[src/rtl/cal_pkg.sv]
// Shared types, BCD digit constants and calendar helpers for bcd_calendar_clock.
// Leap and month-length rules work directly on packed BCD digits.
package cal_pkg;

   localparam int unsigned BCD_W = 4;

   localparam logic [BCD_W-1:0] ZERO  = 4'd0;
   localparam logic [BCD_W-1:0] ONE   = 4'd1;
   localparam logic [BCD_W-1:0] TWO   = 4'd2;
   localparam logic [BCD_W-1:0] THREE = 4'd3;
   localparam logic [BCD_W-1:0] FOUR  = 4'd4;
   localparam logic [BCD_W-1:0] FIVE  = 4'd5;
   localparam logic [BCD_W-1:0] SIX   = 4'd6;
   localparam logic [BCD_W-1:0] SEVEN = 4'd7;
   localparam logic [BCD_W-1:0] EIGHT = 4'd8;
   localparam logic [BCD_W-1:0] NINE  = 4'd9;

   // year is always 4 digits wide here; 2-digit builds leave the top byte zero
   typedef struct packed {
      logic [15:0] year;
      logic [7:0]  month;
      logic [7:0]  day;
      logic [7:0]  hour;
      logic [7:0]  min;
      logic [7:0]  sec;
   } cal_time_t;

   typedef enum logic [1:0] {
      IDLE,
      CHECK,
      COMMIT
   } cal_state_t;

   // A two-digit number is a multiple of 4 iff even tens end in 0/4/8 or odd tens end in 2/6
   function automatic logic div4_bcd(input logic [7:0] v);
      if (v[4])
         return (v[3:0] == TWO) || (v[3:0] == SIX);
      return (v[3:0] == ZERO) || (v[3:0] == FOUR) || (v[3:0] == EIGHT);
   endfunction

   function automatic logic is_leap(input logic [15:0] year, input logic gregorian);
      if (!gregorian)
         return div4_bcd(year[7:0]);
      if (year[7:0] == 8'h00)
         return div4_bcd(year[15:8]);
      return div4_bcd(year[7:0]);
   endfunction

   function automatic logic [7:0] days_in_month(input logic [7:0] month,
                                                input logic [15:0] year,
                                                input logic gregorian);
      case (month)
         8'h02:                      return is_leap(year, gregorian) ? 8'h29 : 8'h28;
         8'h04, 8'h06, 8'h09, 8'h11: return 8'h30;
         default:                    return 8'h31;
      endcase
   endfunction

   function automatic logic [15:0] bin_to_bcd16(input int unsigned value);
      int unsigned v;
      logic [15:0] r;
      v = value;
      r = '0;
      for (int unsigned i = 0; i < 4; i++) begin
         r[i*BCD_W +: BCD_W] = 4'(v % 10);
         v = v / 10;
      end
      return r;
   endfunction

endpackage

[src/rtl/bcd2_counter.sv]
// Two-digit packed BCD counter with load, programmable min/max and wrap carry.
module bcd2_counter
   import cal_pkg::*;
#(
   parameter logic [7:0] RESET_VALUE = 8'h00
) (
   input  logic       clk,
   input  logic       rst,
   input  logic       inc,
   input  logic       load,
   input  logic [7:0] load_value,
   input  logic [7:0] min_value,
   input  logic [7:0] max_value,
   output logic [7:0] value,
   output logic       wrap
);

   logic [7:0] incremented;

   always_comb begin
      incremented = value;
      if (value[3:0] == NINE)
         incremented = {value[7:4] + 4'd1, ZERO};
      else
         incremented = {value[7:4], value[3:0] + 4'd1};
   end

   // load wins over inc, so a committed value never produces a carry
   assign wrap = inc && !load && (value == max_value);

   always_ff @(posedge clk or posedge rst) begin
      if (rst)
         value <= RESET_VALUE;
      else if (load)
         value <= load_value;
      else if (inc)
         value <= (value == max_value) ? min_value : incremented;
   end

endmodule

[src/rtl/bcd_calendar_clock.sv]
// BCD calendar clock: tick-enabled sec..year chain with leap years and a validated set handshake.
// Optional alarm comparator enabled by defining CAL_ALARM_EN.
module bcd_calendar_clock
   import cal_pkg::*;
#(
   parameter int unsigned YEAR_DIGITS = 2,
   parameter int unsigned RESET_YEAR  = 0
) (
   input  logic                        clk,
   input  logic                        rst,
   input  logic                        tick,
   input  logic                        set_valid,
   output logic                        set_ready,
   input  logic [40+4*YEAR_DIGITS-1:0] set_time,
   output logic                        set_ack,
   output logic                        set_err,
   output logic [7:0]                  sec,
   output logic [7:0]                  min,
   output logic [7:0]                  hour,
   output logic [7:0]                  day,
   output logic [7:0]                  month,
   output logic [4*YEAR_DIGITS-1:0]    year,
`ifdef CAL_ALARM_EN
   input  logic                        alarm_set,
   input  logic [15:0]                 alarm_hhmm,
   output logic                        alarm,
`endif
   output logic                        year_wrap
);

   localparam int unsigned YEAR_W    = 4 * YEAR_DIGITS;
   localparam int unsigned TIME_W    = 40 + YEAR_W;
   localparam logic        GREGORIAN = (YEAR_DIGITS == 4);
   localparam logic [15:0] RESET_BCD = bin_to_bcd16(RESET_YEAR);

   cal_state_t        state, state_next;
   logic [TIME_W-1:0] shadow;
   cal_time_t         sh;
   logic              set_ok;
   logic              ack_next, err_next;
   logic              commit, tick_adv;
   logic              sec_c, min_c, hour_c, day_c, month_c, year_lo_c, year_carry;
   logic [7:0]        year_lo;
   logic [15:0]       year_ext;
   logic [7:0]        day_max;

   always_comb begin
      sh                   = '0;
      sh.sec               = shadow[7:0];
      sh.min               = shadow[15:8];
      sh.hour              = shadow[23:16];
      sh.day               = shadow[31:24];
      sh.month             = shadow[39:32];
      sh.year[YEAR_W-1:0]  = shadow[TIME_W-1:40];
   end

   // BCD ordering matches numeric ordering once every nibble is known to be <= 9
   always_comb begin
      set_ok = 1'b1;
      for (int unsigned i = 0; i < TIME_W / BCD_W; i++)
         if (shadow[i*BCD_W +: BCD_W] > NINE)
            set_ok = 1'b0;
      if (sh.sec > 8'h59 || sh.min > 8'h59 || sh.hour > 8'h23)
         set_ok = 1'b0;
      if (sh.month == 8'h00 || sh.month > 8'h12)
         set_ok = 1'b0;
      if (sh.day == 8'h00 || sh.day > days_in_month(sh.month, sh.year, GREGORIAN))
         set_ok = 1'b0;
   end

   always_comb begin
      state_next = state;
      ack_next   = 1'b0;
      err_next   = 1'b0;
      case (state)
         IDLE:
            if (set_valid)
               state_next = CHECK;
         CHECK:
            if (set_ok) begin
               state_next = COMMIT;
            end else begin
               err_next   = 1'b1;
               state_next = IDLE;
            end
         COMMIT: begin
            ack_next   = 1'b1;
            state_next = IDLE;
         end
         default:
            state_next = IDLE;
      endcase
   end

   always_ff @(posedge clk or posedge rst) begin
      if (rst) begin
         state     <= IDLE;
         shadow    <= '0;
         set_ack   <= 1'b0;
         set_err   <= 1'b0;
         year_wrap <= 1'b0;
      end else begin
         state     <= state_next;
         set_ack   <= ack_next;
         set_err   <= err_next;
         year_wrap <= year_carry;
         if (state == IDLE && set_valid)
            shadow <= set_time;
      end
   end

   assign set_ready = (state == IDLE);
   assign commit    = (state == COMMIT);
   assign tick_adv  = tick && !commit;
   assign day_max   = days_in_month(month, year_ext, GREGORIAN);

   bcd2_counter #(.RESET_VALUE(8'h00)) u_sec (
      .clk(clk), .rst(rst), .inc(tick_adv), .load(commit), .load_value(sh.sec),
      .min_value(8'h00), .max_value(8'h59), .value(sec), .wrap(sec_c));

   bcd2_counter #(.RESET_VALUE(8'h00)) u_min (
      .clk(clk), .rst(rst), .inc(sec_c), .load(commit), .load_value(sh.min),
      .min_value(8'h00), .max_value(8'h59), .value(min), .wrap(min_c));

   bcd2_counter #(.RESET_VALUE(8'h00)) u_hour (
      .clk(clk), .rst(rst), .inc(min_c), .load(commit), .load_value(sh.hour),
      .min_value(8'h00), .max_value(8'h23), .value(hour), .wrap(hour_c));

   bcd2_counter #(.RESET_VALUE(8'h01)) u_day (
      .clk(clk), .rst(rst), .inc(hour_c), .load(commit), .load_value(sh.day),
      .min_value(8'h01), .max_value(day_max), .value(day), .wrap(day_c));

   bcd2_counter #(.RESET_VALUE(8'h01)) u_month (
      .clk(clk), .rst(rst), .inc(day_c), .load(commit), .load_value(sh.month),
      .min_value(8'h01), .max_value(8'h12), .value(month), .wrap(month_c));

   bcd2_counter #(.RESET_VALUE(RESET_BCD[7:0])) u_year_lo (
      .clk(clk), .rst(rst), .inc(month_c), .load(commit), .load_value(sh.year[7:0]),
      .min_value(8'h00), .max_value(8'h99), .value(year_lo), .wrap(year_lo_c));

   generate
      if (YEAR_DIGITS == 4) begin : g_year4
         logic [7:0] year_hi;
         logic       year_hi_c;

         bcd2_counter #(.RESET_VALUE(RESET_BCD[15:8])) u_year_hi (
            .clk(clk), .rst(rst), .inc(year_lo_c), .load(commit), .load_value(sh.year[15:8]),
            .min_value(8'h00), .max_value(8'h99), .value(year_hi), .wrap(year_hi_c));

         assign year       = {year_hi, year_lo};
         assign year_ext   = {year_hi, year_lo};
         assign year_carry = year_hi_c;
      end else begin : g_year2
         assign year       = year_lo;
         assign year_ext   = {8'h00, year_lo};
         assign year_carry = year_lo_c;
      end
   endgenerate

`ifdef CAL_ALARM_EN
   logic [15:0] alarm_time;
   logic        alarm_armed;
   logic        ticked;

   always_ff @(posedge clk or posedge rst) begin
      if (rst) begin
         alarm_time  <= '0;
         alarm_armed <= 1'b0;
         ticked      <= 1'b0;
      end else begin
         ticked <= tick_adv;
         if (alarm_set) begin
            alarm_time  <= alarm_hhmm;
            alarm_armed <= 1'b1;
         end
      end
   end

   // ticked excludes COMMIT, so a set landing on the alarm minute stays silent
   assign alarm = alarm_armed && ticked && (sec == 8'h00) && ({hour, min} == alarm_time);
`endif

endmodule

[config.mk]
export PLATFORM = ihp-sg13g2
export DESIGN_NAME = bcd_calendar_clock
export DESIGN_NICKNAME = d
export VERILOG_FILES = /design/src/rtl/cal_pkg.sv /design/src/rtl/bcd2_counter.sv /design/src/rtl/bcd_calendar_clock.sv
export SDC_FILE = /design/constraint.sdc
export NUM_CORES = 1
export LEC_CHECK = 0
export BUFFER_PORTS_ARGS = -buffer_cell sg13g2_buf_4
export CAP_MARGIN = 25
export CORE_AREA = 18 18 184 187
export CTS_BUF_LIST = sg13g2_buf_16
export DETAILED_ROUTE_END_ITERATION = 12
export DIE_AREA = 0 0 202 205
export SETUP_SLACK_MARGIN = 0.3
export SYNTH_ARGS = -nofsm -noshare
export SYNTH_HDL_FRONTEND = slang
export SYNTH_HIERARCHICAL = 1
export SYNTH_SLANG_ARGS = --single-unit
export TNS_END_PERCENT = 1
[constraint.sdc]
create_clock -name clk -period 6.04 [get_ports clk]
set_input_delay 0.906 -clock clk [delete_from_list [all_inputs] [get_ports clk]]
set_output_delay 0.906 -clock clk [all_outputs]
set_load 0.01 [all_outputs]
==> results of run 1 <==
## cell usage in the layout, fill, tap and decap left out, drive strengths merged, types with 31 or more instances in the layout
master  instances
inv            76
a21oi          47
nand2b         40
buf           164
o21ai          54
nor2           33
xor2           39
tielo          77
a21o           33
nand2          31
mux2           86
dfrbpq        101
## through the flow
stage | instance area [µm²] | hold slack [ns] | std cells
CTS | 15260 | 0.3042 | 994
detailed placement | 14430 | 0.2951 | 966
global placement | 14430 | 0.2919 | 966
global route | 15260 | 0.3233 | 994
floorplan | 12860 | 0.2686 | 842
finish | 15260 | 0.3011 | 994
## sequential cells by signal (all words and copies together) (netlist names)
| register | count |
|---|---|
| set_ack | 1 |
| u_hour/value | 8 |
| shadow | 48 |
| u_min/value | 8 |
| year_wrap | 1 |
| u_year_lo/value | 8 |
| u_day/value | 8 |
| state | 2 |
| u_month/value | 8 |
| set_err | 1 |
| u_sec/value | 8 |
## report_power, final
part	internal [mW]	switching, mW
registers	0.968	0.0613
clock network	0.411	0.200
logic	0.152	0.105
## final cells by class
cell class | instances | area, µm²
tie cells | 97 | 704.0
clock buffers | 17 | 771.1
multi-input cells | 556 | 6610
fillers | 1554 | 12280
inverters | 65 | 353.8
clock inverters | 11 | 59.88
repair buffers | 147 | 1814
flip-flops and latches | 101 | 4948
## cells by family after synthesis
family                    Yosys count
AOI/OAI and AO/OA                 176
other                               2
buffers and inverters              88
DFF                               101
and+or+nand+nor                   232
muxes                              86
xor gates and xnor gates           62
## critical path: stages
cell	delay, ns
buf_4	0.06
nor2b_1	0.24
nand2b_1	0.14
nor2_1	0.23
nand2b_1	0.13
nor2_1	0.28
nand2b_1	0.15
nor2_1	0.27
nand2b_1	0.21
nor2_1	0.29
nand2b_1	0.19
nor2_1	0.27
inv_1	0.22
nor2_1	0.20
o21ai_1	0.08
a22oi_1	0.08
## worst paths after layout
check / end / cells after the start
setup / recovery: u_year_lo/value[7] / 16
hold / removal: u_min/value[4] / 2
setup reg to reg: u_year_lo/value[7] / 16
hold reg to reg: u_min/value[4] / 2
max in group asynchronous: shadow[4] / 5
min in group asynchronous: shadow[29] / 2
## layer usage
| layer | routed length, µm | global-route usage | vias up |
|---|---|---|---|
| Metal4 | 296 | 0 | 0 |
| Metal1 | - | - | 3091 |
| Metal3 | 11890 | 0.1400 | 56 |
| Metal5 | 0 | 0 | - |
| Metal2 | 12820 | 0.1967 | 2525 |
## Yosys cell counts, types with 11 or more instances
cell	instances	area [µm²]
inv_1	65	353.8
dfrbpq_1	101	4948
nor2_1	33	239.5
mux2_2	21	419.1
buf_1	11	79.83
a22oi_1	28	303.8
a21o_1	33	419.1
mux2_1	65	1179
and2_1	17	154.2
xnor2_1	23	333.8
o21ai_1	54	489.9
a221oi_1	14	203.2
nand3_1	14	127.0
nor3_1	24	217.7
nand2b_1	40	362.9
nand2_1	27	196.0
nor2b_1	18	163.3
or3_1	11	139.7
xor2_1	39	566.1
a21oi_1	47	426.4
==> qor.txt, run 1 <==
Unique masters post-synth: 35
YS warnings: 9
Critical path type: in2reg
Largest family of logic cells by synthesized area: simple AND/OR/NAND/NOR gates
DR iter-0 viols: 304
Slew margin rel.: 0.8685
Post-Syn Instances: 747
Core area: 0.02754 mm²
Post-Route WL: 25000 µm
Pre-CTS setup slack: 1.967 ns
Simple-gate area share of the yosys netlist: 0.1864
GRT Residual Overflow: 0
First-pass GRT wire length: 39930 µm
Hold Path Class: reg2reg
Initial core utilization: 0.4419
Tap cells: 0
GRT Resource Usage Total: 0.08256
Final min period: 3.876 ns
Largest net degree at the start of global routing: 17
WP data arrival: 3.97 ns
Setup TNS Final: 0 ns
CP startpoint kind: input pin
Crit path max fanout: 8
RSZ-0062 raised after global routing: false
Worst reg2reg setup slack: 2.46 ns
Worst-skew pair later-pin latency: 0.22 ns
Final Skew: 0.003980 ns
Pins over their fanout limit: 1
Worst setup EP type: register
Final #Nets: 1037
DIE WIDTH: 202 µm
Critical path origin: tick
Clk buf depth: 2
Total chip power: 1.899 mW
Mux cell area share after synthesis: 0.1313
Setup bufs post-CTS: 0
CP required: 6.13 ns
Post-CTS Resized: 0
Compound-Gate Fraction of Synth Area: 0.1514
DRT Pass-1 Iters: 4
Register clock-pin slew on the reported worst setup and hold paths: 0.03 ns
Max H-tree Level: 4
Share of cells above drive strength 1: 0.1590
Layout Utilization: 0.5541
Hold Path Origin: shadow[12]
CTS Hold Buffers Added: 0
Final Max Slew Viols: 0
Worst-Margin Slew: 0.3296 ns
Status: finished with violations
Fmax: 0.2580 GHz
FP Rows: 44
Sequential fraction of the synthesis area: 0.4066
Cell area power density: 124.4 mW/mm²
Die Ht: 205 µm
Vias in the first global route: 6099
Netlist Area Pre-Place: 0.01217 mm²
I/O Buffers: 103
Initial antenna violation count: 0
Sink Count: 101
Detailed placement HPWL: 19620 µm
DRT antenna net count: 0
Via-to-Cell Ratio: 5.706
Seq cells post-synth: 101
# diodes: 0
Endpoints failing setup: 0
Static leakage: 855.3 nW
Top FF cell, synth: dfrbpq_1
Total CTS buffers: 17
Final Wtd Congestion: 0.5016
Failing checks: fanout limit
Worst vdd ir: 2.965 mV
Mean routed wirelength per cell: 25.15 µm
Hold Vio Cnt, Final: 0
Xor-xnor portion of the synthesized cell area: 0.07395
CTS tree: built
Slack of the critical path: 2.164 ns
Synth-to-layout area growth: 25.39%
CTS Root Cell: buf_16
Residual DRC count: 0
Vias: 5672
Max-cap violations: 0
Die ar.: 0.04141 mm²
Synthesized area per cell: 16.29 µm²
Reg2reg start: u_sec/value[0]
Tcrit/Tclk final: 0.6417
Num ports: 104
(Power assumes the default switching activity.)
==> inputs of run 2 (changes only) <==
--- a/config.mk
+++ b/config.mk
@@ -5,12 +5,13 @@
 export SDC_FILE = /design/constraint.sdc
 export NUM_CORES = 1
 export LEC_CHECK = 0
+export ABC_AREA = 1
 export BUFFER_PORTS_ARGS = -buffer_cell sg13g2_buf_4
 export CAP_MARGIN = 25
-export CORE_AREA = 18 18 184 187
+export CORE_AREA = 18 18 187 190
 export CTS_BUF_LIST = sg13g2_buf_16
 export DETAILED_ROUTE_END_ITERATION = 12
-export DIE_AREA = 0 0 202 205
+export DIE_AREA = 0 0 205 208
 export SETUP_SLACK_MARGIN = 0.3
 export SYNTH_ARGS = -nofsm -noshare
 export SYNTH_HDL_FRONTEND = slang
==> constraint.sdc (replaced) <==
create_clock -name clk -period 3.9 [get_ports clk]
set_input_delay 0.585 -clock clk [delete_from_list [all_inputs] [get_ports clk]]
set_output_delay 0.585 -clock clk [all_outputs]
set_load 0.01 [all_outputs]
==> run 2 against run 1 <==
The flow still finishes with violations (fanout limit). First-iteration DRC count is 12% lower. Utilization is 0.90 points lower. Worst hold slack better by 0.013 ns. Synthesized area is 3.7% higher. Sequential share of layout area is 0.75 points lower. Critical endpoint is now u_year_lo/value[5].
==> qor.txt, run 2 <==
Top reg by flops: shadow
Share of cells above drive strength 1: 0.1783 (+0.01931)
Fmax: 0.3297 GHz
CTS Hold Buffers Added: 0 (unchanged)
Die ar.: 0.04264 mm² (+3.0%)
Slack of the critical path: 0.8666 ns (-1.297 ns)
Sink Count: 101 (unchanged)
Pins over their fanout limit: 1 (unchanged)
Max-cap violations: 0 (unchanged)
Seq cells post-synth: 101 (unchanged)
# diodes: 0 (unchanged)
DRT Pass-1 Iters: 5 (+1)
Critical path type: in2reg
Post-Route WL: 25130 µm (+0.52%)
Top cells by area, synth: dfrbpq_1 39%, nand2_1 10%, nand3_1 7.6%
YS warnings: 9 (unchanged)
Max H-tree Level: 4 (unchanged)
Worst reg2reg setup slack: 0.92 ns (-1.54 ns)
Endpoints failing setup: 0 (unchanged)
Failing checks: fanout limit
Hold_ws: 0.3142 ns (+0.01312 ns)
Crit path max-delay cell type: nor2_1
Final Skew: 0.003000 ns (-0.0009801 ns)
GRT Residual Overflow: 0 (unchanged)
Synth top area share: 0.3922 (-0.01433)
Synth-to-layout area growth: 23.82%
Setup TNS Final: 0 ns (unchanged)
Register clock-pin slew on the reported worst setup and hold paths: 0.03 ns (about the same)
Tap cells: 0 (unchanged)
Mean routed wirelength per cell: 21.33 µm (-15%)
Setup bufs post-CTS: 0 (unchanged)
Detailed placement HPWL: 20080 µm (+2.3%)
Netlist Area Pre-Place: 0.01262 mm² (+3.7%)
Most common cell in the netlist: nand2_1
Initial core utilization: 0.4402 (-0.001695)
Vias in the first global route: 6399 (+4.9%)
Worst-skew pair later-pin latency: 0.22 ns (about the same)
FP Rows: 45 (+2.3%)
Initial antenna violation count: 0 (unchanged)
Cell area power density: 184.6 mW/mm² (+48%)
Post-Syn Instances: 939 (+26%)
Final Max Slew Viols: 0 (unchanged)
Most common cell after layout, fill and taps aside: nand2_1
Pre-CTS setup slack: 0.6695 ns (-1.298 ns)
Hold Vio Cnt, Final: 0 (unchanged)
Tcrit/Tclk final: 0.7778
Unique masters post-synth: 32 (-8.6%)
Max reg flops: 48 (unchanged)
Top FF cell, synth: dfrbpq_1
Synthesized area per cell: 13.44 µm² (-18%)
Core area: 0.02866 mm² (+4.1%)
Final #Nets: 1221 (+18%)
Buf/Inv on CP: 12 (+10)
CP peak stage delay: 0.15 ns (-0.14 ns)
Hold Path Class: reg2reg
Critical path's top delay family: simple AND/OR/NAND/NOR gates
CP startpoint kind: input pin
DIE WIDTH: 205 µm (+1.5%)
RSZ-0062 raised after global routing: false
DRT antenna net count: 0 (unchanged)
Most frequent cells after synthesis: 177 x nand2_1, 106 x nand3_1, 101 x dfrbpq_1
Largest net degree at the start of global routing: 17 (unchanged)
Wire length on Metal3: 11550 µm (-2.8%)
Most frequent cells in the layout: 177 x nand2_1, 110 x inv_1, 106 x nand3_1
Total CTS buffers: 17 (unchanged)
Residual DRC count: 0 (unchanged)
Metal4 routed wirelength: 153 µm (-48%)
Crit path max fanout: 5 (-3)
First-pass GRT wire length: 40080 µm (+0.36%)
CTS tree: built
Final Wtd Congestion: 0.5108 (+1.8%)
Final min period: 3.033 ns
WP data arrival: 3.13 ns (-0.84 ns)
Metal2 Wirelength: 13420 µm (+4.7%)
Die Ht: 208 µm (+1.5%)
Static leakage: 887.4 nW (+3.8%)
Status: finished with violations
Slew margin rel.: 0.8708 (+0.002281)
CP required: 4.00 ns (-2.13 ns)
DR iter-0 viols: 268 (-12%)
Sequential fraction of the synthesis area: 0.3922 (-0.01433)
Synth area leader: dfrbpq_1
I/O Buffers: 103 (unchanged)
CTS Root Cell: buf_16
CP dominant cell by count: inv_1
Clk buf depth: 2 (unchanged)
Num ports: 104 (unchanged)
Worst-Margin Slew: 0.3239 ns (-0.005718 ns)
Worst setup EP type: register
Vias: 6139 (+8.2%)
GRT Resource Usage Total: 0.08122 (-0.001344)
Via-to-Cell Ratio: 5.211 (-8.7%)
Worst vdd ir: 5.651 mV (+91%)
Post-CTS Resized: 0 (unchanged)
run 2: cell count changes in the layout (fill, tap and decap cells not counted), moves of 14 or more:
| cell | change |
|---|---|
| nand2_1 | +150 |
| nand3_1 | +92 |
| nor2_1 | +63 |
| nand2_2 | +36 |
| xor2_1 | -36 |
| inv_1 | +34 |
| o21ai_1 | -34 |
| a21o_1 | -32 |
| mux2_1 | -32 |
| xnor2_1 | +30 |
| nor2_2 | +23 |
| mux2_2 | -21 |
| nor2b_2 | +20 |
| a221oi_1 | -14 |
run 2: through the flow:
step | area, µm² | std cells | total power, mW | utilization
after floorplan | 13280 | 1030 | 1.798 | -
after global placement | 14790 | 1150 | 1.941 | 0.5160
after detailed placement | 14790 | 1150 | 1.945 | 0.5160
after CTS | 15620 | 1178 | 2.904 | 0.5450
after global routing | 15620 | 1178 | 2.990 | 0.5450
final | 15620 | 1178 | 2.883 | 0.5450
run 2: layout make-up:
| type | count | area [µm²] |
|---|---|---|
| timing repair buffer | 139 | 1756 |
| fill | 1721 | 13040 |
| tie | 93 | 675.0 |
| clock inverter | 11 | 59.88 |
| inverter | 105 | 586.1 |
| multi-input combinational | 712 | 6824 |
| clock buffer | 17 | 771.1 |
| sequential | 101 | 4948 |
run 2: cell families (layout without fill, tap and decap cells):
logic type,count (synthesis),in the layout,share of synthesized area
muxes,33,33,0.04746
AOI/OAI and AO/OA,79,79,0.06077
xor gates and xnor gates,56,56,0.06444
buffers and inverters,124,272,0.06573
other,2,93,0.001151
and+or+nand+nor,544,544,0.3682
DFF,101,101,0.3922
run 2: worst paths after layout:
check	cells after the start	endpoint	start
max reg2reg	27	u_year_lo/value[5]	u_sec/value[0]
min reg2reg	1	shadow[4]	shadow[4]
min	1	shadow[4]	shadow[4]
min in group asynchronous	2	shadow[35]	rst
max in group asynchronous	5	shadow[4]	rst
max	28	u_year_lo/value[5]	tick
run 2: power by group:
group | total [mW] | internal (mW) | switching (mW)
logic | 0.341 | 0.179 | 0.162
clock network | 0.951 | 0.637 | 0.313
registers | 1.59 | 1.51 | 0.0819
total | 2.88 | 2.32 | 0.557
run 2: per-layer routing:
layer	vias up	global-route usage	part of all wire
Metal2	2634	0.1987	0.53
Metal5	-	0	0
Metal4	0	0.0001065	0.0061
Metal1	3455	-	-
Metal3	50	0.1337	0.46
==> inputs of run 3 (changes only) <==
--- a/config.mk
+++ b/config.mk
@@ -5,13 +5,13 @@
 export SDC_FILE = /design/constraint.sdc
 export NUM_CORES = 1
 export LEC_CHECK = 0
-export ABC_AREA = 1
+export ABC_AREA = 0
 export BUFFER_PORTS_ARGS = -buffer_cell sg13g2_buf_4
 export CAP_MARGIN = 25
-export CORE_AREA = 18 18 187 190
+export CORE_AREA = 18 18 184 187
 export CTS_BUF_LIST = sg13g2_buf_16
 export DETAILED_ROUTE_END_ITERATION = 12
-export DIE_AREA = 0 0 205 208
+export DIE_AREA = 0 0 202 205
 export SETUP_SLACK_MARGIN = 0.3
 export SYNTH_ARGS = -nofsm -noshare
 export SYNTH_HDL_FRONTEND = slang
==> constraint.sdc (replaced) <==
create_clock -name clk -period 3.1 [get_ports clk]
set_input_delay 0.465 -clock clk [delete_from_list [all_inputs] [get_ports clk]]
set_output_delay 0.465 -clock clk [all_outputs]
set_load 0.01 [all_outputs]
==> run 3 against run 2 <==
The run still ends with fanout limit unresolved. Critical path type is now reg2reg. Sequential share of layout area increased by 0.63 points. Die area decreased by 2.9%. Combinational power increased by 47%. Setup slack got worse by 0.29 ns.
==> qor.txt, run 3 (synthesized netlist as in run 1, its figures left out) <==
Cell area power density: 242.0 mW/mm² (+31%)
Clk buf depth: 2 (unchanged)
WP data arrival: 2.62 ns (-0.51 ns)
Most frequent cells in the layout: 103 x buf_4, 101 x dfrbpq_1, 77 x tielo
Final Skew: 0.004509 ns (+0.001509 ns)
# diodes: 0 (unchanged)
Most common cell after layout, fill and taps aside: buf_4
CTS Root Cell: buf_16
Post-Route WL: 25020 µm (-0.45%)
Vias in the first global route: 5923 (-7.4%)
CTS tree: built
Top reg by flops: shadow
DIE WIDTH: 202 µm (-1.5%)
Worst-Margin Slew: 0.2715 ns (-0.05239 ns)
Worst reg2reg setup slack: 0.57 ns (-0.35 ns)
Hold Path Origin: shadow[12]
Reg2Reg Capture Point: u_year_lo/value[6]
Final Max Slew Viols: 0 (unchanged)
CP required: 3.19 ns (-0.81 ns)
Max reg flops: 48 (unchanged)
Setup TNS Final: 0 ns (unchanged)
DR iter-0 viols: 275 (+2.6%)
Share of cells above drive strength 1: 0.1610 (-0.01727)
Pins over their fanout limit: 1 (unchanged)
Reg2reg start: u_sec/value[0]
Worst setup path endpoint: u_year_lo/value[6]
DRT Pass-1 Iters: 4 (-1)
Max H-tree Level: 4 (unchanged)
Initial antenna violation count: 0 (unchanged)
Fillers: 1556 (-9.6%)
Num ports: 104 (unchanged)
Hold Path Class: reg2reg
Initial core utilization: 0.4419 (+0.001695)
Endpoints failing setup: 0 (unchanged)
Crit path max fanout: 8 (+3)
Max-cap violations: 0 (unchanged)
Register clock-pin slew on the reported worst setup and hold paths: 0.03 ns (about the same)
DRT antenna net count: 0 (unchanged)
Via-to-Cell Ratio: 5.745 (+10%)
Register area: 0.004948 mm² (unchanged)
CP startpoint kind: register
GRT Residual Overflow: 0 (unchanged)
Critical path origin: u_sec/value[0]
Die ar.: 0.04141 mm² (-2.9%)
Final Wtd Congestion: 0.5042 (-1.3%)
Largest net degree at the start of global routing: 17 (unchanged)
Status: finished with violations
Static leakage: 853.8 nW (-3.8%)
Core area: 0.02754 mm² (-3.9%)
I/O Buffers: 103 (unchanged)
Failing checks: fanout limit
Hold Crit Depth: 2 (+1)
Detailed placement HPWL: 19570 µm (-2.6%)
Fmax: 0.3955 GHz
Residual DRC count: 0 (unchanged)
Sink Count: 101 (unchanged)
Die Ht: 205 µm (-1.4%)
Mean routed wirelength per cell: 25.02 µm (+17%)
Worst vdd ir: 19.03 mV (+240%)
Worst setup EP type: register
R2R depth: 17 (-37%)
RSZ-0062 raised after global routing: false
Total CTS buffers: 17 (unchanged)
Hold Vio Cnt, Final: 0 (unchanged)
GRT Resource Usage Total: 0.08148 (+0.0002645)
Synth-to-layout area growth: 25.82%
Slew margin rel.: 0.8917 (+0.02089)
First-pass GRT wire length: 39050 µm (-2.6%)
Final min period: 2.528 ns
Tap cells: 0 (unchanged)
Worst-skew pair later-pin latency: 0.22 ns (about the same)
Vias: 5745 (-6.4%)
FP Rows: 44 (-2.2%)
Layout Utilization: 0.5560 (+0.01095)
Tcrit/Tclk final: 0.8156
Multi-input gate area: 0.006617 mm² (-3.0%)
Final #Nets: 1043 (-15%)
Critical path type: reg2reg
-- run 3: how the worst min path moves through the flow --
stage	end
after floorplan	set_err
after global placement	u_sec/value[4]
after detailed placement	u_min/value[4]
after CTS	state[1]
after global routing	shadow[16]
final	u_min/value[4]
-- run 3: area by class of cell --
cell class / count / area share
multi-input cells: 556 / 0.4321
flip-flops and latches: 101 / 0.3231
repair buffers: 153 / 0.1213
clock buffers: 17 / 0.05036
tie cells: 97 / 0.04597
inverters: 65 / 0.02322
clock inverters: 11 / 0.003910
-- run 3: worst max-delay path, stage by stage (launching register included) --
cell      delay (ns)
dfrbpq_1        0.27
xor2_1          0.12
nor4_2          0.24
nand2_2         0.15
nor2_1          0.11
nand2b_1        0.10
nor2_1          0.11
nand2b_1        0.10
nor2_1          0.09
nand2b_1        0.17
nor2_1          0.12
nand2b_1        0.16
nor2_2          0.18
inv_2           0.13
nor2_1          0.09
mux2_1          0.11
nand3b_1        0.08
o21ai_1         0.04
-- run 3: power by group --
group | total, mW | internal, mW | switching, mW
registers | 2.01 | 1.89 | 0.123
logic | 0.501 | 0.297 | 0.204
clock network | 1.20 | 0.802 | 0.393
-- run 3: per-stage QoR --
step	power, mW	setup slack (ns)	cells	hold slack [ns]	area [µm²]
after global placement	2.524	0.4614	969	0.2979	14450
final	3.706	0.5717	1000	0.3063	15310
after global routing	3.846	0.3130	1000	0.3257	15310
after CTS	3.734	0.3370	997	0.3023	15280
after floorplan	2.328	0.3037	842	0.2686	12860
after detailed placement	2.527	0.3623	969	0.2977	14450
-- run 3: what timing repair did --
item                                    CTS  global route
hold buffers                              0             0
setup buffers                             0             3
gates resized for setup                   0             3
endpoints found under the setup margin    0             8
-- run 3: routing by layer --
layer   global-route usage  routed length (µm)
Metal3              0.1408               11890
Metal5                   0                   0
Metal4           0.0001086                 492
Metal2              0.1906               12640
